[src/rtl/cnn_relu_maxpool.sv]
// cnn_relu_maxpool
// Streaming activation plus 2x2 / stride-2 max pooling over a raster-ordered
// feature map. A half-row line buffer holds the horizontal pair maxima of each
// even row. Those maxima are combined with the matching pair on the following
// odd row to produce one pooled value per window.
//
// Build option: define RELU_EN to clamp negative samples to zero before
// pooling. Without it, pooling is a plain signed max.
//
// Output protocol: OutValid is a one-cycle strobe that qualifies OutData and
// OutLast. There is no ready signal, so the consumer must take every strobe.
// Input samples are accepted on every cycle where InValid is high.
module cnn_relu_maxpool #(
    parameter int DATAWIDTH = 22,
    parameter int COLS      = 4,
    parameter int ROWS      = 4
) (
    input  logic                        clk,
    input  logic                        rst_n,
    input  logic                        Start,
    input  logic                        InValid,
    input  logic signed [DATAWIDTH-1:0] InData,
    output logic                        OutValid,
    output logic signed [DATAWIDTH-1:0] OutData,
    output logic                        OutLast
);

    localparam int CW  = (COLS > 1) ? $clog2(COLS) : 1;
    localparam int RW  = (ROWS > 1) ? $clog2(ROWS) : 1;
    localparam int LBN = COLS / 2;
    localparam int LIW = (LBN > 1) ? $clog2(LBN) : 1;

    logic        [CW-1:0]        r_col;
    logic        [RW-1:0]        r_row;
    logic signed [DATAWIDTH-1:0] r_h;
    logic signed [DATAWIDTH-1:0] r_lb [LBN];
    logic                        r_out_valid;
    logic signed [DATAWIDTH-1:0] r_out_data;
    logic                        r_out_last;

    logic        [CW-1:0]        w_col;
    logic        [RW-1:0]        w_row;
    logic        [LIW-1:0]       w_lb_idx;
    logic signed [DATAWIDTH-1:0] w_x;
    logic signed [DATAWIDTH-1:0] w_pair_max;
    logic signed [DATAWIDTH-1:0] w_pool;
    logic                        w_last;

    function automatic logic signed [DATAWIDTH-1:0] f_max(
        input logic signed [DATAWIDTH-1:0] a,
        input logic signed [DATAWIDTH-1:0] b
    );
        return (a > b) ? a : b;
    endfunction

    // Start forces the incoming sample to position (0,0).
    assign w_col    = Start ? '0 : r_col;
    assign w_row    = Start ? '0 : r_row;
    assign w_lb_idx = LIW'(w_col >> 1);
    assign w_last   = (w_row == RW'(ROWS - 1)) && (w_col == CW'(COLS - 1));

`ifdef RELU_EN
    assign w_x = InData[DATAWIDTH-1] ? '0 : InData;
`else
    assign w_x = InData;
`endif

    assign w_pair_max = f_max(r_h, w_x);
    assign w_pool     = f_max(r_lb[w_lb_idx], w_pair_max);

    // Position counters, pair register, line buffer and registered outputs.
    always_ff @(posedge clk) begin
        if (rst_n) begin
            r_col       <= '0;
            r_row       <= '0;
            r_h         <= '0;
            r_out_valid <= 1'b0;
            r_out_data  <= '0;
            r_out_last  <= 1'b0;
            for (int i = 0; i < LBN; i++) begin
                r_lb[i] <= '0;
            end
        end else begin
            r_out_valid <= 1'b0;
            r_out_last  <= 1'b0;
            if (Start) begin
                r_col <= '0;
                r_row <= '0;
                r_h   <= '0;
            end
            if (InValid) begin
                if (w_col == CW'(COLS - 1)) begin
                    r_col <= '0;
                    r_row <= (w_row == RW'(ROWS - 1)) ? '0 : w_row + 1'b1;
                end else begin
                    r_col <= w_col + 1'b1;
                end

                if (!w_col[0]) begin
                    r_h <= w_x;
                end else if (!w_row[0]) begin
                    r_lb[w_lb_idx] <= w_pair_max;
                end else begin
                    r_out_data  <= w_pool;
                    r_out_valid <= 1'b1;
                    r_out_last  <= w_last;
                end
            end
        end
    end

    assign OutValid = r_out_valid;
    assign OutData  = r_out_data;
    assign OutLast  = r_out_last;

endmodule

[config.mk]
export PLATFORM = ihp-sg13g2
export DESIGN_NAME = cnn_relu_maxpool
export DESIGN_NICKNAME = d
export VERILOG_FILES = /design/src/rtl/cnn_relu_maxpool.sv
export SDC_FILE = /design/constraint.sdc
export NUM_CORES = 1
export LEC_CHECK = 0
export BUFFER_PORTS_ARGS = -buffer_cell sg13g2_buf_1
export CAP_MARGIN = 5
export CORE_MARGIN = 20
export CORE_UTILIZATION = 45
export CTS_BUF_LIST = sg13g2_buf_8
export CTS_CLUSTER_DIAMETER = 40
export CTS_CLUSTER_SIZE = 7
export DETAILED_ROUTE_END_ITERATION = 7
export SLEW_MARGIN = 20
export SYNTH_ARGS = -nofsm -noshare
export SYNTH_HDL_FRONTEND = slang
export SYNTH_SLANG_ARGS = --single-unit
[constraint.sdc]
create_clock -name clk -period 4.15 [get_ports clk]
set_clock_uncertainty 0.15 [all_clocks]
set_input_delay 0 -clock clk [delete_from_list [all_inputs] [get_ports clk]]
set_output_delay 0 -clock clk [all_outputs]
set_load 0.1 [all_outputs]
# After elaboration in Yosys (flattened, before gate mapping)
# Memory sizes are Yosys's and may differ from the RTL's.
# Cells that the tools add are included.
[word_totals] input_bits=26 output_inout_bits=24 n_memories=1 register_bits=50 wordCells=44 mem_bits_rw=44
[memory_table] name="r_lb" words=2 word_bits=22 rd=1 rd_clocked_by_memory_dff=0 wr=2 line_no="36" rtl="logic signed [DATAWIDTH-1:0] r_lb [LBN];"
[classes] bitwise=3 addsub=2 n_reduce_logical=5 n_eq_ne=2 n_mux=23 order_cmp=2
[ops] op="$mux 22" count=6
[ops] op="$gt 22x22->1" count=2
[ops] op="$reduce_or 22->1" count=1
[ops] op="$mux 2" count=7
[ops] op="$mux 1" count=10
[ops] op="$add 2x1->2 const B" count=2
[ops] op="$eq 2x2->1 const B" count=2
[ops] op="$reduce_or 4->1" count=1
[ops] op="$not 1->1" count=3
[ops] op="$reduce_and 3->1" count=1
[ops] op="$reduce_or 3->1" count=1
[ops] op="$logic_and 1x1->1" count=1

# Depth between registers and ports, before layout
# Gate-level depths: netlist (run 1).
[logic_depth] ltp_word=8 depth_mapped=19 mapped_depth_nobuf=13

# Worst setup path before layout (run 1)
# OpenSTA, ideal clock, no wires.
[synth_timing] kind="register -> register" startpoint="reg r_h[15]" endpoint="reg r_out_data[18] (netlist: OutData[18])" stages_incl_launch_ff=18 synth_period_minus_slack_ns=2.482 path_buffers=4 setup_slack_ns=1.668 t_required_ns=3.872 arrival_time_ns=2.203 path_cell_list="dfrbpq_1 -> buf_8 -> xnor2_1 -> nand4_1 -> or3_1 -> nor4_2 -> or3_2 -> a21o_1 -> buf_4 -> mux2_2 -> a221oi_1 -> a22oi_1 -> a221oi_1 -> and3_1 -> buf_4 -> buf_8 -> or4_1 -> nand3_1"
[synth_via] elab_chain_cells=4
[synth_lines] element="start: declaration" line_no="35" rtl="logic signed [DATAWIDTH-1:0] r_h;"
[synth_lines] element="start signal: assignment" line_no="100" rtl="r_h <= w_x;"
[synth_lines] element="$gt 22x22->1" line_no="53" rtl="return (a > b) ? a : b;"
[synth_lines] element="$mux 22 *" line_no="53"
[synth_lines] element="$gt 22x22->1" line_no="53"
[synth_lines] element="$mux 22 *" line_no="53"
[synth_lines] element="end signal: assignment" line_no="104" rtl="r_out_data <= w_pool;"
[synth_lines] element="end: declaration" line_no="38" rtl="logic signed [DATAWIDTH-1:0] r_out_data;"
# Every way passes the cells marked *; elsewhere a longest branch is shown, timed or not.
# A chain may end at the register's enable or synchronous reset.

# Worst setup path after layout (run 1)
[layout_timing] startpoint="in InData[11]" endpoint="reg r_out_data[4] (netlist: OutData[4])"
[layout_via] elab_chain_cells=4
[layout_lines] element="start: declaration" line_no="22" rtl="input logic signed [DATAWIDTH-1:0] InData,"
[layout_lines] element="$gt 22x22->1" line_no="53"
[layout_lines] element="$mux 22 *" line_no="53"
[layout_lines] element="$gt 22x22->1" line_no="53"
[layout_lines] element="$mux 22 *" line_no="53"
# Marked as above.

==> results of run 1 <==
[placed cells by master, fill, tap and decap left out, types with 2 or more instances in the layout]
| master | netlist | layout |
|---|---|---|
| a21o_1 | 7 | 7 |
| a21oi_1 | 56 | 56 |
| a221oi_1 | 12 | 12 |
| a22oi_1 | 7 | 7 |
| and2_1 | 22 | 22 |
| and3_1 | 3 | 3 |
| buf_1 | 50 | 119 |
| buf_8 | 11 | 17 |
| dfrbpq_1 | 94 | 94 |
| dlygate4sd3_1 | 0 | 26 |
| inv_1 | 31 | 33 |
| mux2_1 | 44 | 44 |
| nand2_1 | 101 | 101 |
| nand2b_1 | 70 | 70 |
| nand3_1 | 57 | 57 |
| nand3b_1 | 23 | 23 |
| nand4_1 | 29 | 29 |
| nor2_1 | 36 | 36 |
| nor2b_1 | 19 | 19 |
| nor3_1 | 11 | 11 |
| nor4_1 | 7 | 7 |
| nor4_2 | 2 | 2 |
| o21ai_1 | 85 | 85 |
| or2_1 | 6 | 6 |
| or3_1 | 2 | 2 |
| or4_1 | 11 | 11 |
| tiehi | 1 | 94 |
| xnor2_1 | 35 | 35 |
| xor2_1 | 3 | 3 |
[flip-flops by register name, summed over array words and instances (netlist names)]
register and flops:
r_lb 44, OutData 22, r_h 22, r_col 2, r_row 2, OutLast 1, OutValid 1
[area by class of cell]
class	count	area, um2	share of cell area
flip-flops and latches	94	4605	0.3334
clock inverters	2	10.89	0.0007881
multi-input cells	651	6641	0.4808
repair buffers	146	1297	0.09392
clock buffers	17	401.0	0.02903
inverters	32	176.0	0.01274
tie cells	94	682.2	0.04939
[how the worst max path moves through the flow]
stage                       start                        to  slack, ns  depth (start not counted)
6_report               InData[11]   OutData[4]$_SDFFE_PP0P_       0.74                         20
5_1_grt                InData[15]   OutData[4]$_SDFFE_PP0P_       0.48                         19
4_1_cts        r_h[15]$_SDFF_PP0_   OutData[4]$_SDFFE_PP0P_       0.77                         17
3_5_place_dp   r_h[15]$_SDFF_PP0_   OutData[4]$_SDFFE_PP0P_       0.78                         17
3_3_place_gp   r_h[16]$_SDFF_PP0_   OutData[4]$_SDFFE_PP0P_       0.88                         17
2_1_floorplan  r_h[15]$_SDFF_PP0_  OutData[18]$_SDFFE_PP0P_       1.67                         17
[worst max-delay path, stage by stage]
cell and delay, ns:
dlygate4sd3_1 0.34, buf_1 0.10, buf_1 0.16, nor2b_1 0.13, nor3_1 0.06, nor4_1 0.18, nor4_1 0.09, nor4_2 0.24
a21oi_2 0.20, buf_1 0.20, buf_1 0.16, mux2_1 0.23, nand2_1 0.09, and2_1 0.10, a221oi_1 0.27, and3_1 0.26
buf_1 0.18, buf_1 0.19, or4_1 0.13, nand3_1 0.07
[routing by layer]
layer / wire length, um / vias up / share of wire
Metal2: 11420 / 2659 / 0.48
Metal3: 12000 / 71 / 0.50
Metal5: 0 / - / 0
Metal4: 418 / 0 / 0.018
Metal1: - / 3273 / -
[power groups by stage]
stage	Combinational (mW)	Clock, mW	Sequential (mW)
floorplan	0.222	0	1.26
global placement	0.241	0	1.27
detailed placement	0.244	0	1.27
CTS	0.259	0.548	1.26
global route	0.288	0.579	1.26
finish	0.261	0.533	1.26
[stage by stage]
| step | power, mW | setup slack (ns) | instances |
|---|---|---|---|
| after floorplan | 1.483 | 1.668 | 962 |
| after global placement | 1.510 | 0.8820 | 991 |
| after detailed placement | 1.513 | 0.7810 | 991 |
| after global routing | 2.125 | 0.4810 | 1036 |
| after CTS | 2.063 | 0.7711 | 1036 |
| final | 2.051 | 0.7360 | 1036 |
[cells by family after synthesis]
| group | count (synthesis) | synth area share |
|---|---|---|
| xor+xnor | 38 | 0.04437 |
| buf+inv | 123 | 0.09473 |
| mux | 45 | 0.06583 |
| flops | 94 | 0.3705 |
| compound gates | 168 | 0.1313 |
| other cells | 1 | 0.0005839 |
| simple gates | 400 | 0.2927 |
[timing repair]
action	4_1_cts	5_1_grt
hold buffers	26	0
endpoints found under the hold margin	41	0
endpoints found under the setup margin	0	0
resized for setup	0	0
==> impl_metrics.ini, run 1 <==
[run_status]
status = finished, violations left
violations = fanout limit

[place]
portBuffers = 49
dpl_cell_area_mm2 = 0.01298
place_hpwl_um = 19380
place_congestion = 0.4890

[power_and_ir_drop]
seqPwrFrac = 0.613
switching_share = 0.1932
power.leakage_nw = 863.9
power.switching_uw = 396.3
combPwrFrac = 0.127
clkPwrFrac = 0.260
power_per_cell_area_mw_per_mm2 = 148.5
p_int_mw = 1.654
ir_drop_mv = 4.153

[clock_network]
htreeDepth = 4
cts_tree = built
insertion_delay_ns = 0.24
clockRootBuffer = buf_8
clk_path_buf_depth = 2
clk_pin_slew_ns = 0.03
post_cts.repair.setup_buffers = 0
cts_made_buffers = 17
cts_sinks = 94

[timing]
hold_slack_ns = 0.1447
drv_fanout = 1
rsz0062_at_grt = no
slew_viol_final = 0
tightest_slew_ns = 0.4283
post-route-min-period_ns = 3.414
slew_headroom = 0.8292
setup_viol = 0
fin_tns_setup_ns = 0
timing.fmax_mhz = 292.9
fin_crit_sh = 0.8226
hold_violations = 0

[setup_path]
cp-end-kind = flop
start_kind = input pin
path_class = input pin to flop
reg2reg_depth = 17
r2r_start = r_h[15]$_SDFF_PP0_
reg2reg_slack_ns = 0.77
worst_ep_required_time_ns = 4.12
arrival_ns = 3.38
regToRegEndpoint = OutData[4]$_SDFFE_PP0P_
cp_max_fo = 8

[yosys]
synth_top_area_share = 0.3705
synth_seq_cells = 94
synth-main-ff-cell = dfrbpq_1
synthTopCellsByArea = dfrbpq_1 (37%), mux2_1 (6.4%), o21ai_1 (6.2%), nand2_1 (5.9%), nand2b_1 (5.1%)
ys_types = 35
synthCells = 869
ys_seq_area_frac = 0.3705
syn_avg_cell_area_um2 = 14.30
yosys.area.top_type = dfrbpq_1
synth_most_common_cell = nand2_1
synth-warning-count = 1
netlist_top_cells_count = nand2_1 (101), dfrbpq_1 (94), o21ai_1 (85), nand2b_1 (70), nand3_1 (57)
syn_area_mm2 = 0.01243

[global_route]
gr-usage-all-layers = 0.07739
grt.busiest_layer = Metal2
grt_pass1_wl_um = 38260
grtUsagemetal2 = 0.1728
use_metal3 = 0.1398
grt.metal4_usage = 0
antenna_found_initial = 0
grt_pass1_vias = 6107
grt_max_degree = 17
grt_overflow = 0

[floorplan]
die-area_mm2 = 0.04252
taps = 0
start_util = 0.4618
coreArea_mm2 = 0.02692
rows = 43
ios = 50
die_x_um = 206.2
die_y_um = 206.2

[detailed_routing]
vias = 6003
avgRoutedWirePerCell_um = 23.01
vias_per_cell = 5.794
ant_nets = 0
wl_um = 23840
dr.pass1.iters = 4
drc_errors = 0
detail_route.iter0.violations = 322

[worst_hold_path]
whs_path_depth = 2
holdPathEnd = OutData[21]$_SDFFE_PP0P_
hp-class = flop to flop
holdCritStartpoint = OutData[21]$_SDFFE_PP0P_

[final_layout]
drive_above_1_share = 0.02317
fin_nets = 1062
n_fill_cell = 1644
final_util = 0.5132
num_antenna_cells = 0
area_growth_pct = 11.12
fin_area_mm2 = 0.01381

[job]
drv_cap = 0
(Power assumes the default switching activity.)
==> run 2, diff against run 1 <==
ABC_AREA = 1   (was not set)
clock period = 3.3 ns   (was 4.15 ns; I/O delays follow)
==> run 2 against run 1 <==
The run still ends with fanout limit unresolved. Synthesized area down 17%. Die area down 14%. Clock power up 25%. Final cell count down 6.0%. Worst hold slack worse by 0.0074 ns. Setup slack worse by 0.56 ns. Critical endpoint is now OutData[1]$_SDFFE_PP0P_.
==> impl_metrics.ini, run 2 <==
[detailed_routing]
ant_nets = 0
detail_route.iter0.violations = 265
dr.pass1.iters = 4
avgRoutedWirePerCell_um = 21.63
drc_errors = 0
vias_per_cell = 5.513
vias = 5370
wl_um = 21070

[setup_path]
arrival_ns = 3.08
reg2reg_depth = 32
cp_max_fo = 8
cpPeakStageDelay_ns = 0.36
cp_slowest_cell = dlygate4sd3_1
cp-end-kind = flop
path_class = input pin to flop
worst_ep_required_time_ns = 3.25
cpMostUsedCell = nand2_2
start_kind = input pin

[global_route]
grt_overflow = 0
grt_max_degree = 17
grt_pass1_vias = 5446
gr-usage-all-layers = 0.07822
grt_pass1_wl_um = 33310
antenna_found_initial = 0

[timing]
slew_viol_final = 0
timing.fmax_mhz = 320.0
fin_ws_ns = 0.1755
fin_crit_sh = 0.9468
hold_violations = 0
slew_headroom = 0.8285
setup_viol = 0
drv_fanout = 1
post-route-min-period_ns = 3.125
tightest_slew_ns = 0.4300
fin_tns_setup_ns = 0

[final_layout]
n_fill_cell = 1270
final_common_cell = nand2_1
largest_reg_flops = 44
fin_nets = 1000
num_antenna_cells = 0
stdcell_count = 974
drive_above_1_share = 0.09754
mostFrequentLayoutCells = nand2_1 (122), o21ai_1 (117), buf_1 (115), dfrbpq_1 (94), tiehi (94)
top_register = r_lb
fin_area_mm2 = 0.01239
area_growth_pct = 20.24

[power_and_ir_drop]
ir_drop_mv = 8.426
p_total_mw = 2.583
power.leakage_nw = 668.4
power_per_cell_area_mw_per_mm2 = 208.4

[run_status]
violations = fanout limit
status = finished, violations left

[yosys]
syn_avg_cell_area_um2 = 13.78
synthSimpleGateAreaFrac = 0.2889
synth_xor_area_frac = 0.01127
synthTopCellsByArea = dfrbpq_1 (45%), o21ai_1 (10%), nand2_1 (8.6%), nand3_1 (4.9%), a21oi_1 (4.8%)
synth_seq_cells = 94
synthCells = 748
synth-warning-count = 1
synth_compound_gate_area_share = 0.1709
synth-main-ff-cell = dfrbpq_1
post_synth_mux_area_share = 0.001760
netlist_top_cells_count = nand2_1 (122), o21ai_1 (117), dfrbpq_1 (94), inv_1 (62), nor2_1 (57)
ys_types = 34
synth_top_area_share = 0.4468
synth_comb_area_leader = simple AND/OR/NAND/NOR gates
synth_most_common_cell = nand2_1
yosys.area.top_type = dfrbpq_1
syn_area_mm2 = 0.01031
ys_seq_area_frac = 0.4468

[clock_network]
cts_tree = built
insertion_delay_ns = 0.23
clk_pin_slew_ns = 0.03
cts_made_buffers = 17
cts_sinks = 94
htreeDepth = 4
clockRootBuffer = buf_8
clk_path_buf_depth = 2

[floorplan]
rows = 39
coreArea_mm2 = 0.02222
ios = 50
die_x_um = 191.3
die-area_mm2 = 0.03661
start_util = 0.4639
die_y_um = 191.3
taps = 0

[place]
dpl_cell_area_mm2 = 0.01138
pre_cts_slack_ns = 0.04133
place_congestion = 0.4972
portBuffers = 49
place_hpwl_um = 16440
placed_cells = 909

[worst_hold_path]
hp-class = flop to flop
whs_path_depth = 2

[job]
drv_cap = 0
[run 2: changes by cell type after synthesis, moves of 21 or more]
cell / before / now
nor2_1: 36 / 57
nand2_1: 101 / 122
inv_1: 31 / 62
o21ai_1: 85 / 117
nand4_1: 29 / 3
mux2_1: 44 / 1
nand3b_1: 23 / 2
xnor2_1: 35 / 8
nand2b_1: 70 / 33
buf_1: 50 / 28
nand2_2: 0 / 42
[run 2: critical path, delay by kind of cell]
kind	cells	cell delay, ns
AO/OA/AOI/OAI	4	0.38
buffers and inverters	7	1.05
AND/OR/NAND/NOR	24	1.67
[run 2: kinds of logic (layout without fill, tap and decap cells)]
logic type / count (synthesis) / after routing
mux: 1 / 1
other cells: 1 / 94
flops: 94 / 94
buf+inv: 109 / 242
compound gates: 189 / 189
simple gates: 346 / 346
xor+xnor: 8 / 8
[run 2: worst paths after layout]
check / from / endpoint / slack (ns)
setup / recovery: InData[6] / OutData[1]$_SDFFE_PP0P_ / 0.18
hold / removal: r_lb[1][10]$_SDFFCE_PN0P_ / r_lb[1][10]$_SDFFCE_PN0P_ / 0.14
setup reg to reg: r_h[6]$_SDFF_PP0_ / OutData[1]$_SDFFE_PP0P_ / 0.20
hold reg to reg: r_lb[1][10]$_SDFFCE_PN0P_ / r_lb[1][10]$_SDFFCE_PN0P_ / 0.14
[run 2: where the power goes]
group          total [mW]  switching (mW)  internal [mW]
clock network       0.664           0.286          0.377
registers            1.59          0.0143           1.57
logic               0.333           0.206          0.127
[run 2: layer usage]
metal,wire length [um],track usage
Metal4,898,0.003327
Metal2,10240,0.1836
Metal5,40,0
Metal3,9884,0.1320
[run 2: per-stage QoR]
stage               hold WS, ns  utilization
CTS                      0.1405       0.5496
floorplan              -0.05284            -
finish                   0.1374       0.5578
global route             0.1542       0.5578
global placement        0.04095       0.5120
detailed placement      0.04118       0.5120
[run 2: area by class of cell]
type	count	area, um2	share of cell area
clock buffers	17	401.0	0.03235
clock inverters	2	10.89	0.0008783
inverters	68	384.7	0.03103
multi-input cells	544	4895	0.3950
flip-flops and latches	94	4605	0.3715
tie cells	94	682.2	0.05504
repair buffers	155	1415	0.1142
[run 2: what timing repair did]
item                                    CTS  global route
hold buffers                             26             0
endpoints found under the hold margin    32             0
endpoints found under the setup margin    0            21
resized for setup                         0             9
setup buffers                             0            20
